$ cat config.mk
export PLATFORM = asap7
export DESIGN_NAME = layer_scheduler
export DESIGN_NICKNAME = d
export VERILOG_FILES = /design/src/rtl/layer_scheduler.sv
export SDC_FILE = /design/constraint.sdc
export NUM_CORES = 1
export LEC_CHECK = 0
export BUFFER_PORTS_ARGS = -buffer_cell BUFx4_ASAP7_75t_R
export CAP_MARGIN = 20
export CORE_ASPECT_RATIO = 1.25
export CORE_UTILIZATION = 49
export CORNER = TC
export DETAILED_ROUTE_END_ITERATION = 8
export PLACE_DENSITY = 0.89
export SYNTH_ARGS = -nofsm -noshare
export SYNTH_HDL_FRONTEND = slang
export SYNTH_SLANG_ARGS = --single-unit
$ cat constraint.sdc
# times in ps, capacitances in fF
create_clock -name clk -period 830 [get_ports clk]
set_input_delay 0 -clock clk [delete_from_list [all_inputs] [get_ports clk]]
set_output_delay 0 -clock clk [all_outputs]
set_load 0.5 [all_outputs]
$ cat src/rtl/layer_scheduler.sv
// Runs the CNN layer engines one after another (arm, run, advance) with a per-layer watchdog,
// and routes the active layer's request onto the shared result BRAM port A.
module layer_scheduler #(
    parameter int NUM_LAYERS = 7,
    parameter int ADDR_W     = 13,
    parameter int DATA_W     = 16,
    parameter int TIMEOUT    = 200000
) (
    input  logic                         clk,
    input  logic                         rst,
    input  logic                         start,
    input  logic                         abort,
    output logic [NUM_LAYERS-1:0]        layer_en,
    input  logic [NUM_LAYERS-1:0]        layer_finish,
    input  logic [NUM_LAYERS-1:0]        lyr_ena,
    input  logic [NUM_LAYERS-1:0]        lyr_wea,
    input  logic [NUM_LAYERS*ADDR_W-1:0] lyr_addra,
    input  logic [NUM_LAYERS*DATA_W-1:0] lyr_dina,
    output logic                         bram_ena,
    output logic                         bram_wea,
    output logic [ADDR_W-1:0]            bram_addra,
    output logic [DATA_W-1:0]            bram_dina,
    output logic                         busy,
    output logic                         done,
    output logic                         err,
    output logic [3:0]                   cur_layer
);

    localparam int IDX_W = (NUM_LAYERS > 1) ? $clog2(NUM_LAYERS) : 1;
    localparam int WD_W  = (TIMEOUT > 1) ? $clog2(TIMEOUT) : 1;

    localparam logic [IDX_W-1:0] LAST_IDX = IDX_W'(NUM_LAYERS - 1);
    localparam logic [WD_W-1:0]  WD_LAST  = WD_W'(TIMEOUT - 1);

    typedef enum logic [2:0] {
        S_IDLE,
        S_ARM,
        S_RUN,
        S_NEXT,
        S_DONE,
        S_ERR
    } state_t;

    state_t                r_state;
    logic [IDX_W-1:0]      r_idx;
    logic                  r_arm_2nd;
    logic [WD_W-1:0]       r_wd;
    logic [NUM_LAYERS-1:0] r_layer_en;
    logic                  r_busy;
    logic                  r_done;
    logic                  r_err;

    logic                  w_route;
    logic                  w_finish;
    logic                  w_bram_ena;
    logic                  w_bram_wea;
    logic [ADDR_W-1:0]     w_bram_addra;
    logic [DATA_W-1:0]     w_bram_dina;

    function automatic logic [NUM_LAYERS-1:0] onehot(input logic [IDX_W-1:0] idx);
        logic [NUM_LAYERS-1:0] v;
        v = '0;
        for (int k = 0; k < NUM_LAYERS; k++) begin
            if (idx == IDX_W'(k)) v[k] = 1'b1;
        end
        return v;
    endfunction

    assign w_route = (r_state == S_ARM) || (r_state == S_RUN);

    // NOTE: every signal written here gets a default first, so no path can infer a latch.
    always_comb begin
        w_finish     = 1'b0;
        w_bram_ena   = 1'b0;
        w_bram_wea   = 1'b0;
        w_bram_addra = '0;
        w_bram_dina  = '0;
        for (int k = 0; k < NUM_LAYERS; k++) begin
            if (r_idx == IDX_W'(k)) begin
                w_finish = layer_finish[k];
                if (w_route) begin
                    w_bram_ena   = lyr_ena[k];
                    w_bram_wea   = lyr_wea[k];
                    w_bram_addra = lyr_addra[k*ADDR_W +: ADDR_W];
                    w_bram_dina  = lyr_dina[k*DATA_W +: DATA_W];
                end
            end
        end
    end

    // NOTE: state is updated with non-blocking assignments so every branch sees pre-edge values.
    always_ff @(posedge clk or negedge rst) begin
        if (!rst) begin
            r_state    <= S_IDLE;
            r_idx      <= '0;
            r_arm_2nd  <= 1'b0;
            r_wd       <= '0;
            r_layer_en <= '0;
            r_busy     <= 1'b0;
            r_done     <= 1'b0;
            r_err      <= 1'b0;
        end else begin
            r_done <= 1'b0;
            case (r_state)
                S_IDLE, S_ERR: begin
                    // abort outranks start even while idle or in error
                    if (start && !abort) begin
                        r_state    <= S_ARM;
                        r_idx      <= '0;
                        r_arm_2nd  <= 1'b0;
                        r_layer_en <= onehot('0);
                        r_busy     <= 1'b1;
                        r_err      <= 1'b0;
                    end
                end
                S_ARM: begin
                    if (abort) begin
                        r_state    <= S_IDLE;
                        r_layer_en <= '0;
                        r_busy     <= 1'b0;
                    end else if (r_arm_2nd) begin
                        r_state <= S_RUN;
                        r_wd    <= '0;
                    end else begin
                        r_arm_2nd <= 1'b1;
                    end
                end
                S_RUN: begin
                    if (abort) begin
                        r_state    <= S_IDLE;
                        r_layer_en <= '0;
                        r_busy     <= 1'b0;
                    end else if (w_finish) begin
                        r_state    <= S_NEXT;
                        r_layer_en <= '0;
                    end else if (r_wd == WD_LAST) begin
                        r_state    <= S_ERR;
                        r_layer_en <= '0;
                        r_busy     <= 1'b0;
                        r_err      <= 1'b1;
                    end else begin
                        r_wd <= r_wd + WD_W'(1);
                    end
                end
                S_NEXT: begin
                    if (abort) begin
                        r_state <= S_IDLE;
                        r_busy  <= 1'b0;
                    end else if (r_idx == LAST_IDX) begin
                        r_state <= S_DONE;
                        r_busy  <= 1'b0;
                        r_done  <= 1'b1;
                    end else begin
                        r_state    <= S_ARM;
                        r_idx      <= r_idx + IDX_W'(1);
                        r_arm_2nd  <= 1'b0;
                        r_layer_en <= onehot(r_idx + IDX_W'(1));
                    end
                end
                S_DONE: begin
                    r_state <= S_IDLE;
                end
                default: begin
                    r_state    <= S_IDLE;
                    r_layer_en <= '0;
                    r_busy     <= 1'b0;
                end
            endcase
        end
    end

    assign layer_en   = r_layer_en;
    assign busy       = r_busy;
    assign done       = r_done;
    assign err        = r_err;
    assign cur_layer  = 4'(r_idx);
    assign bram_ena   = w_bram_ena;
    assign bram_wea   = w_bram_wea;
    assign bram_addra = w_bram_addra;
    assign bram_dina  = w_bram_dina;

endmodule

==> results.env, run 1 <==
RUN_STATUS='finished clean'
SYNTHTOPCELLSBYCOUNT='55 x AO21x1, 47 x AO22x1, 40 x BUFx2, 40 x INVx1, 36 x AND2x2'
CATEGORY_OF_THE_CRITICAL_SETUP_TIMING_PATH='reg -> out'
CLOCK_LATENCY_PS=57
ITER_0_DRT_VIOLATIONS=199
SYNTH_SEQUENTIAL_AREA_RATIO_PCT=24.5
PORT_BUFFERS=271
SYN_AREA_PER_CELL_UM2=0.122
TRITONCTS_NUM_SINKS=35
SYNTH.AREA.TOP_CELLS='DFFASRHQNx1 24%, AO22x1 11%, AO21x1 8.9%, AO221x1 8.3%, AND2x2 5.8%'
WORSTHOLDPATHTYPE='in -> async'
NUMBER_OF_DRC_VIOLATIONS_AFTER_DETAILED_ROUTING=0
WORST_PIN_SLEW_PS=217
ARITHMETIC_CELL_SHARE_OF_THE_SYNTHESIZED_AREA_COUNTING_FULL_ADDERS_HALF_ADDERS_AND_MAJORITY_GATES_PCT=0.242
GRT_PASS1_VIAS=5703
ANT_NETS=0
SYNTH_LARGEST_TYPE_AREA_FRACTION_PCT=24.5
POST_SYNTH_INSTANCE_AREA_UM2=54.3
VIAS_PER_CELL=7.93
PEAKVDDDROP_mV=2.04
TIME_THE_WORST_PATH_NEEDS_WITH_I_O_DELAYS_AND_SETUP_PS=588
GRT_MAX_DEGREE=43
FINALCRITPERIODSHARE_PCT=70.9
LAYOUT.AREA.SEQ_UM2=13.3
SYNTH_XOR_AREA_SHARE_PCT=0.591
CRIT_PATH_MAX_FANOUT=31
MULTIINPUTGATEAREA_UM2=36.2
IOPINCOUNT=273
CLK_TRANSITION_REPORTED_PATHS_PS=24
LARGEST_FAMILY_OF_LOGIC_CELLS_BY_SYNTHESIZED_AREA='compound AO/OA/AOI/OAI gates'
LAYOUT.CORE_UTILIZATION_PCT=77.6
FLOORPLAN.DIE.HEIGHT_UM=13.8
YOSYS_WARNINGS=1
DRT-PASS1-ITER-COUNT=4
ACHIEVABLE-FREQUENCY_MHz=1700
TIMING.MAX_SLEW.REL_SLACK_PCT=32.1
GRT_REMAINING_OVERFLOW=0
NETLIST.TOP_CELL.BY_AREA='DFFASRHQNx1'
SYNTHARSTFLOPSHARE_PCT=100
FIN_TOTAL_PWR_mW=0.374
CLOCK-ROOT-BUFFER='BUFx4'
NUMBER_OF_CTS_INSERTED_BUFFERS=5
STARTPOINT_TYPE='register'
TIMING.FINAL.MAX_SLEW_VIOLATIONS=0
TRITONCTS_CLOCK_TREE='done'
N_ANTENNA_CELL=0
SYNTH_SIMPLE_GATE_AREA_SHARE_PCT=18.5
SYNTH_CELL_TYPES=30
POST_LAYOUT_NONFILLER_INSTANCES=807
CRIT_PATH_REQUIRED_TIME_PS=830
POWER.LEAKAGE_nW=72.8
PLACEMENT.CELL_AREA_UM2=83.0
CLOCK_PATH_BUFFERS=2
CTS-HTREE-LEVELS=2
NUM_ROWS=43
SYNTHESIS.INSTANCES=444
FIN_SETUP_TNS_PS=0
HOLD_VIOL_FINAL=0
GRT_PASS1_WL_UM=3310
DIEWIDTH_UM=11.4
NUMPLACEDINSTANCES=795
TIMING.MAX_CAP.VIOLATIONS=0
SYNTH_COMPOUND_AREA_SHARE_PCT=47.4
CRIT_PATH_END_KIND='output pin'
VIAS=6402
DIE_AREA_UM2=157
CTS_SETUP_BUFFERS=0
AVGROUTEDWIREPERCELL_UM=2.77
CRIT_PATH_CELL_TRACE='INVx1 -> AND3x1 -> AND2x2 -> AO222x2 -> AO221x1 -> BUFx4'
FLOORPLAN.INITIALDENSITY_PCT=50.0
SETUP-VIOLATIONS-FINAL=0
PLACEMENT.SETUP.WORST_SLACK_PS=296
NFILLCELLS=630
SYNTHFLOPTYPE='DFFASRHQNx1'
CRITPATHMAXSTAGEDELAY_PS=152
GRT_UTIL_ALL_LAYERS_PCT=16.7
NNETSFINAL=948
DESIGN.CORE.AREA_UM2=108
CRITICAL_PATH_ARRIVAL_PS=588
SLOWEST_STAGE='DFFASRHQNx1'
POWER_DENSITY_OVER_CELL_AREA_nW_PER_UM2=4440
FLOW.AREA_GROWTH_FROM_SYNTHESIS_PCT=55.1
PROPORTION_OF_LAYOUT_CELLS_WITH_A_DRIVE_SUFFIX_ABOVE_1_PCT=51.6
YOSYS_REGISTER_BITS=35
WORST_HOLD_SLACK_PS=5.06
GP_CONGESTION=0.651
DPL.HPWL_UM=1840
TIMING.CLOCK.SKEW_PS=3.56
FINAL_AREA_UM2=84.2
POST-ROUTE-WORST-SETUP-SLACK_PS=242
POST-SYNTH-TOP-COUNT-CELL='AO21x1'
ROUTED_WIRELENGTH_UM=2240
GRT_SETUP_UNREPAIRED='false'
## placed cells by master, fill, tap and decap left out, types with 11 or more instances in the layout
master	count
OR3x1	15
AO22x1	47
OA211x2	13
BUFx4	276
OA21x2	12
AO32x1	21
AO221x1	31
AO222x2	14
DFFASRHQNx1	35
TIEHIx1	35
OAI21x1	11
AO21x1	55
AND3x1	15
AND2x2	36
INVx1	40
## state kept, by name (all words and copies together), names as in the netlist
register	flops
err	1
r_wd	18
done	1
r_idx	3
layer_en	7
busy	1
r_arm_2nd	1
r_state	3
## final timing paths
kind,from,endpoint,cells after the start,slack [ps]
max,r_idx[2],bram_dina[9],6,242
min,rst,r_wd[1],3,5
max reg2reg,r_idx[2],r_wd[17],7,284
min reg2reg,busy,busy,1,56
max in group asynchronous,rst,err,3,791
min in group clk,abort,done,5,9
## cells by family (layout without fill, tap and decap cells)
logic type | Yosys count | after routing
other | 2 | 36
xor gates and xnor gates | 2 | 2
buffers and inverters | 80 | 323
and+or+nand+nor | 110 | 110
AOI/OAI and AO/OA | 214 | 214
DFF | 35 | 35
adders and majority gates | 1 | 1
## worst max-delay path, delay by kind of cell (launching register included)
family / cells / cell delay [ps]
DFF: 1 / 152
buffers and inverters: 2 / 145
AOI/OAI and AO/OA: 2 / 84
and+or+nand+nor: 2 / 141
## report_power, final
part	leakage [nW]	total (mW)	switching, mW	internal [mW]
clock	1.11	0.0355	0.0185	0.0171
sequential	5.14	0.0620	0.0166	0.0454
combinational	66.6	0.276	0.113	0.163
## routing by layer
| layer | GRT usage, % | wire, um | share of wire (%) | vias up |
|---|---|---|---|---|
| M4 | 8.95 | 417 | 19 | 155 |
| M7 | 0 | 0 | 0 | - |
| M6 | 0 | 0 | 0 | 0 |
| M3 | 31.0 | 990 | 44 | 701 |
| M2 | 35.0 | 664 | 30 | 3278 |
| M1 | - | - | - | 2266 |
| M5 | 7.37 | 163 | 7.3 | 2 |
## what timing repair did
item | CTS | global route
endpoints found under the hold margin | 38 | 0
gates resized for setup | 0 | 0
hold buffers | 4 | 0
## final cells by class
type                            count  share of cell area [%]
Multi-Input combinational cell    327                    43.0
Clock inverter                      2                   0.208
Sequential cell                    35                    15.8
Tie cell                           36                    1.87
Timing Repair Buffer              275                    33.2
Inverter                           40                    2.08
Tap cell                           86                    2.98
Clock buffer                        6                   0.849
Power figures use the tool's default switching activity.
==> inputs of run 2 (changes only) <==
--- a/config.mk
+++ b/config.mk
@@ -5,13 +5,14 @@
 export SDC_FILE = /design/constraint.sdc
 export NUM_CORES = 1
 export LEC_CHECK = 0
+export ABC_AREA = 1
 export BUFFER_PORTS_ARGS = -buffer_cell BUFx4_ASAP7_75t_R
 export CAP_MARGIN = 20
 export CORE_ASPECT_RATIO = 1.25
-export CORE_UTILIZATION = 49
+export CORE_UTILIZATION = 43
 export CORNER = TC
 export DETAILED_ROUTE_END_ITERATION = 8
-export PLACE_DENSITY = 0.89
+export PLACE_DENSITY = 0.8
 export SYNTH_ARGS = -nofsm -noshare
 export SYNTH_HDL_FRONTEND = slang
 export SYNTH_SLANG_ARGS = --single-unit
==> constraint.sdc (replaced) <==
# times in ps, capacitances in fF
create_clock -name clk -period 504 [get_ports clk]
set_input_delay 0 -clock clk [delete_from_list [all_inputs] [get_ports clk]]
set_output_delay 0 -clock clk [all_outputs]
set_load 0.5 [all_outputs]
==> run 2 against run 1 <==
Against the previous run:
- critical path depth rose by 1
- sequential power grew 50%
- wire length increased by 0.45%
- the run now ends with negative hold slack unresolved
- flip-flop and latch count is the same
- count of clock-buffer cells in the layout is the same
- non-clock buffer count rose by 2
- largest power group unchanged
- combinational power rose by 99%
- cell count is 13% higher
- register-to-register slack lost 230 ps
==> results.env, run 2 <==
TIMING.MAX_SLEW.REL_SLACK_PCT=36.3  # +4.2 points
TIME_THE_WORST_PATH_NEEDS_WITH_I_O_DELAYS_AND_SETUP_PS=483
ANT_NETS=0  # unchanged
REGMOSTFLOPS='r_wd'
GRT_REMAINING_OVERFLOW=0  # unchanged
POST_LAYOUT_NONFILLER_INSTANCES=908  # +13%
WORSTHOLDPATHTYPE='in -> async'
MULTIINPUTGATEAREA_UM2=42.7  # +18%
SYNTH_SEQUENTIAL_AREA_RATIO_PCT=21.4  # -3.0 points
VIAS=6401  # -0.016%
NUMBER_OF_DRC_VIOLATIONS_AFTER_DETAILED_ROUTING=0  # unchanged
CRITICAL_PATH_ARRIVAL_PS=483  # -106 ps
NUMBER_OF_CTS_INSERTED_BUFFERS=5  # unchanged
POWER_DENSITY_OVER_CELL_AREA_nW_PER_UM2=7590  # +71%
POWER.LEAKAGE_nW=82.6  # +13%
FLOW.AREA_GROWTH_FROM_SYNTHESIS_PCT=48.9
PROPORTION_OF_LAYOUT_CELLS_WITH_A_DRIVE_SUFFIX_ABOVE_1_PCT=44.2  # -7.4 points
N_ANTENNA_CELL=0  # unchanged
DRT-PASS1-ITER-COUNT=4  # unchanged
GRT_UTIL_ALL_LAYERS_PCT=13.6  # -3.0 points
FIN_SETUP_TNS_PS=0  # unchanged
CLK_TRANSITION_REPORTED_PATHS_PS=25  # about the same
CLOCK_LATENCY_PS=57  # about the same
NUM_ROWS=49  # +14%
GRT_PASS1_WL_UM=3410  # +3.0%
TRITONCTS_NUM_SINKS=35  # unchanged
GRT_PASS1_VIAS=6401  # +12%
GRT_SETUP_UNREPAIRED='false'
LAYOUT.CELLS.MOST_COMMON='BUFx4'
SETUP-VIOLATIONS-FINAL=0  # unchanged
CRIT_PATH_END_KIND='output pin'
PEAKVDDDROP_mV=3.28  # +60%
CRIT_PATH_MAX_FANOUT=24  # -23%
DPL.HPWL_UM=1900  # +3.4%
ROUTED_WIRELENGTH_UM=2250  # +0.45%
TIMING.CLOCK.SKEW_PS=3.75  # +0.193 ps
FINALCRITPERIODSHARE_PCT=95.8
POST-SYNTH-TOP-COUNT-CELL='NAND2x1'
DESIGN.CORE.AREA_UM2=141  # +30%
SYNTH.AREA.TOP_CELLS='DFFASRHQNx1 21%, OAI21x1 9.6%, NAND2x1 8.3%, AO21x1 5.5%, AO32x1 4.9%'
POST_SYNTH_INSTANCE_AREA_UM2=62.0  # +14%
TIMING.MAX_CAP.VIOLATIONS=0  # unchanged
RUN_STATUS='complete, but fails checks'
SYNTH_CELL_TYPES=41  # +37%
YOSYS_WARNINGS=1  # unchanged
FAILING_CHECKS='negative hold slack'
IOPINCOUNT=273  # unchanged
LAYOUT_COMMON_CELLS='276 x BUFx4, 59 x NAND2x1, 55 x INVx1, 51 x OAI21x1, 39 x AO21x1'
CLOCK-ROOT-BUFFER='BUFx4'
FLOORPLAN.DIE.HEIGHT_UM=15.4  # +12%
SYNTHTOPCELLSBYCOUNT='59 x NAND2x1, 55 x INVx1, 51 x OAI21x1, 39 x AO21x1, 35 x DFFASRHQNx1'
ROUTE.LAYER.M2.WL_UM=618  # -6.9%
ACHIEVABLE-FREQUENCY_MHz=2070
ITER_0_DRT_VIOLATIONS=123  # -38%
SYNTHESIS.INSTANCES=523  # +18%
AVGROUTEDWIREPERCELL_UM=2.47  # -11%
YOSYS_REGISTER_BITS=35  # unchanged
FINAL_AREA_UM2=92.3  # +9.7%
M4_LAYER_WIRE_LENGTH_IN_THE_ROUTED_DESIGN_UM=428  # +2.6%
CRIT_PATH_REQUIRED_TIME_PS=504  # -326 ps
DIE_AREA_UM2=196  # +25%
DIEWIDTH_UM=12.7  # +12%
CTS-HTREE-LEVELS=2  # unchanged
NFILLCELLS=795  # +26%
CATEGORY_OF_THE_CRITICAL_SETUP_TIMING_PATH='reg -> out'
NUMPLACEDINSTANCES=895  # +13%
GP_CONGESTION=0.615  # -5.5%
M3_WL_POST_DR_UM=993  # +0.30%
FLOORPLAN.INITIALDENSITY_PCT=43.8  # -6.2 points
SYNTHFLOPTYPE='DFFASRHQNx1'
SYN_AREA_PER_CELL_UM2=0.119  # -3.0%
WORST_HOLD_SLACK_PS=-1.38  # -6.44 ps
LAYOUT.AREA.SEQ_UM2=13.3  # unchanged
NNETSFINAL=1037  # +9.4%
PORT_BUFFERS=271  # unchanged
HOLD_VIOL_FINAL=2  # +2
PLACEMENT.CELL_AREA_UM2=91.0  # +9.6%
STARTPOINT_TYPE='register'
TRITONCTS_CLOCK_TREE='done'
VIAS_PER_CELL=7.05  # -11%
LARGEST_REGISTER_FFS=18  # unchanged
SYNTHARSTFLOPSHARE_PCT=100  # unchanged
SYNTH_LARGEST_TYPE_AREA_FRACTION_PCT=21.4  # -3.0 points
CLOCK_PATH_BUFFERS=2  # unchanged
CTS_SETUP_BUFFERS=0  # unchanged
FF2FF_PATH_DEPTH=10  # +3
NETLIST.TOP_CELL.BY_AREA='DFFASRHQNx1'
GRT_MAX_DEGREE=36  # -16%
TIMING.FINAL.MAX_SLEW_VIOLATIONS=0  # unchanged
WORST_PIN_SLEW_PS=204  # -13.5 ps
run 2: metrics by stage:
step / setup slack (ps) / util [%] / total power, mW / hold WS, ps
floorplan: 188 / - / 0.489 / -21.2
global placement: 67.5 / 64.3 / 0.636 / 19.3
detailed placement: 56.4 / 64.3 / 0.642 / 19.4
CTS: 22.2 / 65.3 / 0.702 / 5.03
global route: 0.511 / 65.3 / 0.729 / 2.17
finish: 21.1 / 65.3 / 0.701 / -1.38
run 2: path summary, 6_finish.rpt:
| check | startpoint | end | slack, ps |
|---|---|---|---|
| max reg2reg | r_idx[1] | r_wd[15] | 56 |
| min reg2reg | r_arm_2nd | r_arm_2nd | 58 |
| min | rst | r_wd[13] | -1 |
| max | r_idx[1] | bram_addra[6] | 21 |
| min in group clk | abort | r_state[1] | 15 |
| max in group asynchronous | rst | r_idx[1] | 461 |
run 2: where the power goes:
group | internal, mW | switching (mW) | total, mW
clock | 0.0283 | 0.0309 | 0.0592
sequential | 0.0724 | 0.0205 | 0.0929
combinational | 0.262 | 0.286 | 0.549
total | 0.363 | 0.337 | 0.701
run 2: final cells by class:
cell class / count / share of cell area, %
clock buffer: 6 / 0.774
clock inverter: 2 / 0.190
tap: 98 / 3.10
tie: 36 / 1.71
timing repair buffer: 277 / 30.5
inverter: 61 / 3.17
sequential: 35 / 14.4
multi-input combinational: 393 / 46.2
run 2: cell families after synthesis:
kind of cell,count (synthesis),share of synthesized area (%)
XOR/XNOR,4,1.04
buffers and inverters,93,9.69
AO/OA/AOI/OAI,196,37.5
AND/OR/NAND/NOR,193,30.2
flip-flops,35,21.4
other,2,0.141
run 2: what timing repair did:
action / 4_1_cts / 5_1_grt
endpoints found under the hold margin: 38 / 0
hold buffers: 5 / 0
endpoints found under the setup margin: 19 / 0
resized for setup: 1 / 0
run 2: metal layers:
metal  part of all wire, %  global-route usage (%)
M6                   0.089                   0.163
M4                      19                    11.6
M5                     9.0                    7.48
M7                       0                       0
M2                      28                    23.7
M3                      44                    24.9
run 2: critical path, stage by stage, from the launching register on:
cell	delay, ps
DFFASRHQNx1	116
NOR2x2	53
NAND2x1	39
NOR2x1	51
INVx2	73
AND3x1	46
AOI21x1	12
BUFx4	27
==> inputs of run 3 (changes only) <==
--- a/config.mk
+++ b/config.mk
@@ -7,7 +7,6 @@
 export LEC_CHECK = 0
 export ABC_AREA = 1
 export BUFFER_PORTS_ARGS = -buffer_cell BUFx4_ASAP7_75t_R
-export CAP_MARGIN = 20
 export CORE_ASPECT_RATIO = 1.25
 export CORE_UTILIZATION = 43
 export CORNER = TC
==> constraint.sdc (replaced) <==
# times in ps, capacitances in fF
create_clock -name clk -period 504 [get_ports clk]
set_input_delay 50.4 -clock clk [delete_from_list [all_inputs] [get_ports clk]]
set_output_delay 50.4 -clock clk [all_outputs]
set_load 0.5 [all_outputs]
==> run 3 against run 2 <==
Against the previous run:
- the flow now finishes without violations
- first-iteration DRC count increased by 24%
- clock power about the same
- clock skew increased by 0.24 ps
- sequential share of layout area decreased by 0.079 points
- global-route usage about the same
- non-clock buffer count increased by 4
- count of clock-buffer cells in the layout unchanged
- utilization increased by 0.36 points
- wire length about the same
- via count increased by 1.6%
- sequential power decreased by 7.8%
==> results.env, run 3 (synthesis gave the netlist of run 2 again) <==
RUN_STATUS='finished clean'
WORST_PIN_SLEW_PS=202  # -2.25 ps
PORT_BUFFERS=271  # unchanged
TIME_THE_WORST_PATH_NEEDS_WITH_I_O_DELAYS_AND_SETUP_PS=481  # -1.62 ps
CRIT_PATH_MAX_FANOUT=16  # -33%
GP_CONGESTION=0.647  # +5.2%
REGMOSTFLOPS='r_wd'
CRIT_PATH_CELL_TRACE='INVx1 -> AND3x1 -> NOR2x2 -> NOR2x1 -> INVx2 -> BUFx3 -> OAI22x1 -> BUFx4'
ROUTED_WIRELENGTH_UM=2250  # about the same
CLOCK_LATENCY_PS=57  # about the same
GRT_REMAINING_OVERFLOW=0  # unchanged
GRT_MAX_DEGREE=36  # unchanged
NUMBER_OF_DRC_VIOLATIONS_AFTER_DETAILED_ROUTING=0  # unchanged
FIN_TOTAL_PWR_mW=0.711  # +1.4%
PEAKVDDDROP_mV=3.42  # +4.4%
FIN_SETUP_TNS_PS=0  # unchanged
VIAS_PER_CELL=7.13  # +1.2%
WORSTHOLDPATHTYPE='in -> async'
CRIT_PATH_REQUIRED_TIME_PS=454  # -50 ps
FLOORPLAN.INITIALDENSITY_PCT=43.8  # unchanged
TIMING.MAX_CAP.VIOLATIONS=0  # unchanged
HOLD_VIOL_FINAL=0  # -2
LAYOUT.CELLS.MOST_COMMON='BUFx4'
AVGROUTEDWIREPERCELL_UM=2.46  # -0.39%
LAYOUT_COMMON_CELLS='276 x BUFx4, 59 x NAND2x1, 54 x INVx1, 51 x OAI21x1, 39 x AO21x1'
DRT-PASS1-ITER-COUNT=4  # unchanged
ITER_0_DRT_VIOLATIONS=153  # +24%
NFILLCELLS=757  # -4.8%
TIMING.RR.START='r_idx[0]'
GRT_SETUP_UNREPAIRED='false'
CRITPATHMAXSTAGEDELAY_PS=82  # -33 ps
POWER_DENSITY_OVER_CELL_AREA_nW_PER_UM2=7660  # +0.84%
GRT_PASS1_WL_UM=3400  # -0.29%
VIAS=6506  # +1.6%
CLK_TRANSITION_REPORTED_PATHS_PS=22  # -2 ps
ROUTE.LAYER.M2.WL_UM=633  # +2.4%
GRT_UTIL_ALL_LAYERS_PCT=13.7  # +0.031 points
NUMPLACEDINSTANCES=898  # +0.34%
CP_TOP_FAMILY='buffers and inverters'
DESIGN.CORE.AREA_UM2=141  # unchanged
REGTOREGENDPOINT='r_wd[17]'
LARGEST_REGISTER_FFS=18  # unchanged
TRITONCTS_CLOCK_TREE='done'
FF2FF_PATH_DEPTH=11  # +1
DIE_AREA_UM2=196  # unchanged
ACHIEVABLE-FREQUENCY_MHz=2080  # +0.34%
SETUP-VIOLATIONS-FINAL=0  # unchanged
FLOORPLAN.DIE.HEIGHT_UM=15.4  # unchanged
TIMING.MAX_SLEW.REL_SLACK_PCT=37.0  # +0.70 points
N_ANTENNA_CELL=0  # unchanged
CLOCK_PATH_BUFFERS=2  # unchanged
FINALCRITPERIODSHARE_PCT=95.5  # -0.32 points
PROPORTION_OF_LAYOUT_CELLS_WITH_A_DRIVE_SUFFIX_ABOVE_1_PCT=44.6  # +0.40 points
NNETSFINAL=1041  # +0.39%
CLOCK-ROOT-BUFFER='BUFx4'
M4_LAYER_WIRE_LENGTH_IN_THE_ROUTED_DESIGN_UM=400  # -6.5%
POWER.LEAKAGE_nW=84.0  # +1.7%
TIMING.FINAL.MAX_SLEW_VIOLATIONS=0  # unchanged
CRITICAL_PATH_ARRIVAL_PS=431  # -52 ps
NUMBER_OF_CTS_INSERTED_BUFFERS=5  # unchanged
TRITONCTS_NUM_SINKS=35  # unchanged
LAYOUT.CORE_UTILIZATION_PCT=65.6  # +0.36 points
CRIT_PATH_END_KIND='output pin'
CTS-HTREE-LEVELS=2  # unchanged
M3_WL_POST_DR_UM=1030  # +3.3%
POST_LAYOUT_NONFILLER_INSTANCES=912  # +0.44%
IOPINCOUNT=273  # unchanged
DIEWIDTH_UM=12.7  # unchanged
FLOW.AREA_GROWTH_FROM_SYNTHESIS_PCT=49.8
TIMING.CLOCK.SKEW_PS=3.99  # +0.237 ps
STARTPOINT_TYPE='register'
CATEGORY_OF_THE_CRITICAL_SETUP_TIMING_PATH='reg -> out'
DPL.HPWL_UM=1950  # +2.2%
CP_NUM_BUF_INV=4  # +2
NUM_ROWS=49  # unchanged
SLOWEST_STAGE='DFFASRHQNx1'
ANT_NETS=0  # unchanged
GRT_PASS1_VIAS=6416  # +0.23%
WORST_CASE_REGISTER_TO_REGISTER_SETUP_SLACK_PS=88  # +32 ps
run 3: area by class of cell:
cell class | instances | area, um^2 | area share (%)
clock buffer | 6 | 0.714 | 0.770
clock inverter | 2 | 0.175 | 0.189
inverter | 61 | 2.95 | 3.17
multi-input combinational | 393 | 42.6 | 45.9
sequential | 35 | 13.3 | 14.3
tap | 98 | 2.86 | 3.08
tie | 36 | 1.57 | 1.70
timing repair buffer | 281 | 28.6 | 30.9
run 3: what timing repair did:
item | 4_1_cts | 5_1_grt
hold buffers | 0 | 0
setup buffers | 2 | 4
endpoints found under the setup margin | 7 | 26
gates resized for setup | 0 | 2
run 3: how the worst max path moves through the flow:
stage               startpoint             end  slack, ps  cells after the start
floorplan             r_idx[2]   bram_addra[3]        163                      7
global placement      r_idx[0]        bram_wea         64                      6
detailed placement    r_idx[0]   bram_dina[12]         57                      6
CTS                   r_idx[1]  bram_addra[11]          3                      8
global route        r_state[0]   bram_addra[5]          7                      8
finish              r_state[0]   bram_addra[5]         23                      8
run 3: power breakdown:
part | leakage [nW] | internal, mW | total, mW | switching [mW]
clock | 1.11 | 0.0281 | 0.0589 | 0.0307
sequential | 5.13 | 0.0724 | 0.0857 | 0.0133
combinational | 77.7 | 0.269 | 0.566 | 0.297
run 3: per-layer routing:
metal | track usage (%) | vias to the layer above
M2 | 23.6 | 3391
M6 | 0.229 | 2
M5 | 6.73 | 2
M1 | - | 2402
M3 | 26.5 | 560
M7 | 0 | -
M4 | 10.5 | 149
run 3: stage by stage:
stage,hold slack [ps],setup WS [ps],area (um^2)
finish,4.82,22.7,92.8
global route,3.78,7.17,92.8
CTS,5.91,3.06,92.4
detailed placement,58.2,56.7,91.3
global placement,57.8,64.4,91.3
floorplan,29.2,163,63.5
run 3: worst register-to-register path, delay by kind of cell (launching register included):
family / cells / stage delay [ps]
flip-flops: 1 / 77
AO/OA/AOI/OAI: 2 / 43
buffers and inverters: 2 / 84
AND/OR/NAND/NOR: 7 / 191
